File: src/rtl/seq_booth_mult.sv
// seq_booth_mult: iterative radix-4 Booth multiplier, one digit per clock.
// start/busy/done handshake; registered 2*WIDTH product on p.
// Optional macro BOOTH_UNSIGNED_EN adds is_signed (unsigned mode uses N+1 digits).
module seq_booth_mult #(
  parameter int WIDTH = 8
) (
  input  logic               clk,
  input  logic               rst_n,
  input  logic               start,
`ifdef BOOTH_UNSIGNED_EN
  input  logic               is_signed,
`endif
  input  logic [WIDTH-1:0]   x,
  input  logic [WIDTH-1:0]   y,
  output logic               busy,
  output logic               done,
  output logic [2*WIDTH-1:0] p
);

  localparam int N  = WIDTH / 2;
  localparam int PW = 2 * WIDTH;
  localparam int CW = $clog2(N + 1);

  if ((WIDTH % 2) != 0 || WIDTH < 4) begin : g_bad_width
    $error("seq_booth_mult: WIDTH must be even and >= 4");
  end

  typedef enum logic [1:0] {IDLE, CALC, DONE} state_t;

  state_t          state;
  logic [PW-1:0]   mcand;  // multiplicand, pre-shifted by 2k for the current digit
  logic [WIDTH+2:0] yr;    // {ext, y, y[-1]}; low 3 bits are the current digit
  logic [PW-1:0]   acc;
  logic [CW-1:0]   cnt;
  logic [CW-1:0]   last;   // index of the final digit for this operation
  logic [PW-1:0]   pp;
  logic            sgn;

`ifdef BOOTH_UNSIGNED_EN
  assign sgn = is_signed;
`else
  assign sgn = 1'b1;
`endif

  // Booth recoding of the current digit into a 2*WIDTH partial product
  always_comb begin
    pp = '0;
    case (yr[2:0])
      3'b001, 3'b010: pp = mcand;
      3'b011:         pp = {mcand[PW-2:0], 1'b0};
      3'b100:         pp = -{mcand[PW-2:0], 1'b0};
      3'b101, 3'b110: pp = -mcand;
      default:        pp = '0;
    endcase
  end

  // Control FSM and datapath; outputs are registered
  always_ff @(posedge clk or negedge rst_n) begin
    if (!rst_n) begin
      state <= IDLE;
      mcand <= '0;
      yr    <= '0;
      acc   <= '0;
      cnt   <= '0;
      last  <= '0;
      busy  <= 1'b0;
      done  <= 1'b0;
      p     <= '0;
    end else begin
      done <= 1'b0;
      case (state)
        IDLE: begin
          if (start) begin
            // Unsigned mode zero-extends both operands; the 2 extra y bits
            // give one more digit so the top operand bit is not read as sign.
            mcand <= sgn ? {{WIDTH{x[WIDTH-1]}}, x} : {{WIDTH{1'b0}}, x};
            yr    <= {(sgn ? {2{y[WIDTH-1]}} : 2'b00), y, 1'b0};
            acc   <= '0;
            cnt   <= '0;
            last  <= sgn ? CW'(N - 1) : CW'(N);
            busy  <= 1'b1;
            state <= CALC;
          end
        end
        CALC: begin
          acc   <= acc + pp;
          mcand <= {mcand[PW-3:0], 2'b00};
          yr    <= {2'b00, yr[WIDTH+2:2]};
          cnt   <= cnt + 1'b1;
          if (cnt == last) state <= DONE;
        end
        DONE: begin
          p     <= acc;
          done  <= 1'b1;
          busy  <= 1'b0;
          state <= IDLE;
        end
        default: state <= IDLE;
      endcase
    end
  end

endmodule

File: config.mk
export PLATFORM = asap7
export DESIGN_NAME = seq_booth_mult
export DESIGN_NICKNAME = d
export VERILOG_FILES = /design/src/rtl/seq_booth_mult.sv
export SDC_FILE = /design/constraint.sdc
export NUM_CORES = 1
export LEC_CHECK = 0
export BUFFER_PORTS_ARGS = -buffer_cell BUFx4_ASAP7_75t_R
export CAP_MARGIN = 20
export CORE_MARGIN = 2
export CORE_UTILIZATION = 45
export CORNER = BC
export CTS_CLUSTER_DIAMETER = 30
export DETAILED_ROUTE_END_ITERATION = 10
export PLACE_DENSITY_LB_ADDON = 0.08
export SLEW_MARGIN = 40
export SYNTH_ARGS = -nofsm -noshare
export SYNTH_HDL_FRONTEND = slang
export SYNTH_SLANG_ARGS = --single-unit
File: constraint.sdc
# times in ps, capacitances in fF
create_clock -name clk -period 400 [get_ports clk]
set_input_delay 20 -clock clk [delete_from_list [all_inputs] [get_ports clk]]
set_output_delay 20 -clock clk [all_outputs]
set_load 10 [all_outputs]
==> impl_metrics.json <==
{
  "drtIter0Drc": 185,
  "viasPerCell": 7.45,
  "die_h_um": 17.1,
  "ios": 37,
  "synth_top_area_frac": 0.322,
  "synth_seq_area_share": 0.322,
  "synth_common_cells": "DFFASRHQNx1, INVx1, OR3x1",
  "synthArstFlopShare": 1.00,
  "syn_area_per_cell_um2": 0.132,
  "crit_path_start_kind": "register",
  "grt_overflow": 0,
  "num_vias": 5837,
  "cp_max_fo": 15,
  "dr.pass1.iters": 4,
  "area_growth_pct": 12.8,
  "synth_compound_area_frac": 0.285,
  "relSlewSlack": 0.525,
  "synth_xor_area_frac": 0.0602,
  "numCtsBuffers": 9,
  "ff_latch_area_um2": 25.0,
  "gp_congestion": 0.567,
  "synth-seq-cells": 66,
  "ant_nets": 0,
  "final_area_um2": 87.7,
  "place_area_um2": 85.1,
  "worstSetupPathType": "register to register",
  "grt_first_pass_wirelength_um": 2600,
  "nNetsFinal": 704,
  "rsz0062_at_grt": "false",
  "hold_viol_final": 1,
  "dpl.hpwl_um": 1220,
  "dp.cells": 759,
  "diodes": 0,
  "nFillCells": 925,
  "maxCapViolCount": 0,
  "cts_tree": "built",
  "htree_levels": 3,
  "grt_max_degree": 67,
  "cts.sinks": 66,
  "max_clock_freq_mhz": 2560,
  "die_width_um": 17.1,
  "multi_input_area_um2": 46.0,
  "initial_core_util": 0.459,
  "post_drt_wl_per_cell_um": 2.07,
  "cp.required_ps": 433,
  "rows": 48,
  "core_area_um2": 169,
  "drive_above_1_share": 0.340,
  "cts.repair.resized": 0,
  "yosys.area_share.simple": 0.230,
  "synthCells": 591,
  "grt_pass1_vias": 5157,
  "fin_crit_sh": 0.975,
  "fin_cells": 784,
  "worst_slew_pin_slew_ps": 152,
  "status": "finished, violations left",
  "end_kind": "register",
  "slew_violations": 0,
  "post-synth-top-count-cell": "DFFASRHQNx1",
  "clk_latency_ps": 48,
  "routed_wl_um": 1630,
  "cts.path.max_buffers": 2,
  "critical_path_arrival_ps": 423,
  "synthFlopType": "DFFASRHQNx1",
  "synth_comb_area_leader": "compound AO/OA/AOI/OAI gates",
  "min_path_type": "primary input to async pin",
  "fin_skew_ps": 3.55,
  "tns_ps": 0,
  "synth_adder_area_share": 0.0171,
  "synthTopCellsByArea": "DFFASRHQNx1, XNOR2x2, OA211x2",
  "drc": 0,
  "finalSetupViolCount": 0,
  "place.port_buffers": 36,
  "die-area_um2": 294,
  "violations": "negative hold slack",
  "cts_setup_buffers": 0,
  "yosysWarnings": 1,
  "timing.final.crit_period_ps": 390,
  "synth_cell_types": 47,
  "grt_usage": 0.0661,
  "whs_ps": -0.0347,
  "yosysTopAreaCell": "DFFASRHQNx1",
  "cts_root_buf": "BUFx4",
  "syn_area_um2": 77.7,
  "clkTransAtPathRegs_ps": 20
}
## cell usage in the layout (no fill, tap or decap), types with 26 or more instances in the layout
master,netlist,routed
OA21x2,34,34
BUFx4,0,45
OR3x1,41,41
AO21x1,36,36
AND3x1,26,26
INVx1,64,64
DFFASRHQNx1,66,66
OA211x2,31,31
TIEHIx1,1,66
NAND2x1,34,34
## cell type report
type | count | share of cell area
Timing Repair Buffer | 63 | 0.0700
Tap cell | 96 | 0.0319
Clock buffer | 10 | 0.0131
Multi-Input combinational cell | 412 | 0.525
Tie cell | 66 | 0.0329
Sequential cell | 66 | 0.285
Clock inverter | 6 | 0.00881
Inverter | 65 | 0.0326
## cells by family (layout without fill, tap and decap cells)
group / Yosys count / in the layout
simple gates: 189 / 189
compound gates: 185 / 185
buf+inv: 112 / 144
flops: 66 / 66
xor+xnor: 29 / 29
fa+ha+maj: 9 / 9
other cells: 1 / 66
## final timing paths
| check | start | end | slack (ps) | depth (start not counted) |
|---|---|---|---|---|
| setup / recovery | yr[1] | acc[13] | 10 | 14 |
| hold / removal | rst_n | busy | -0.03 | 2 |
| setup reg to reg | yr[1] | acc[13] | 10 | 14 |
| hold reg to reg | yr[9] | yr[9] | 39 | 1 |
| max in group asynchronous | rst_n | mcand[8] | 362 | 2 |
| min in group clk | y[3] | yr[4] | 3 | 4 |
## what timing repair did
action / 4_1_cts / 5_1_grt
endpoints found under the hold margin: 54 / 3
setup endpoints to repair: 0 / 0
hold buffers: 6 / 3
## registers in the layout, summed over array words and instances, names as in the netlist
register	cells
acc	16
mcand	16
p	16
yr	10
cnt	3
state	2
busy	1
done	1
last	1
## metrics by stage
step	utilization	worst slack, ps
after floorplan	-	1.92
after global placement	0.502	21.2
after detailed placement	0.502	15.8
after CTS	0.516	11.1
after global routing	0.518	1.91
final	0.518	9.92
## critical path, cell delays in order, from the launching register on
cell and delay, ps:
DFFASRHQNx1 64, BUFx3 26, INVx2 19, OR3x1 25
OA211x2 29, NOR2x1 13, FAx1 28, AO21x1 22
AO33x2 31, OAI21x1 17, AO211x2 30, AO21x1 16
XNOR2x2 27, OA21x2 18, OAI21x1 9
## layer usage
metal	vias to the layer above	wire length (µm)	GRT usage
M1	2220	-	-
M2	3306	684	0.155
M3	280	796	0.132
M4	31	109	0.0160
M5	0	34	0.0169
M6	0	0	0
M7	-	0	0
Power is not shown: default switching activity piles up to over one toggle a cycle in this logic, so the estimate is an artifact.
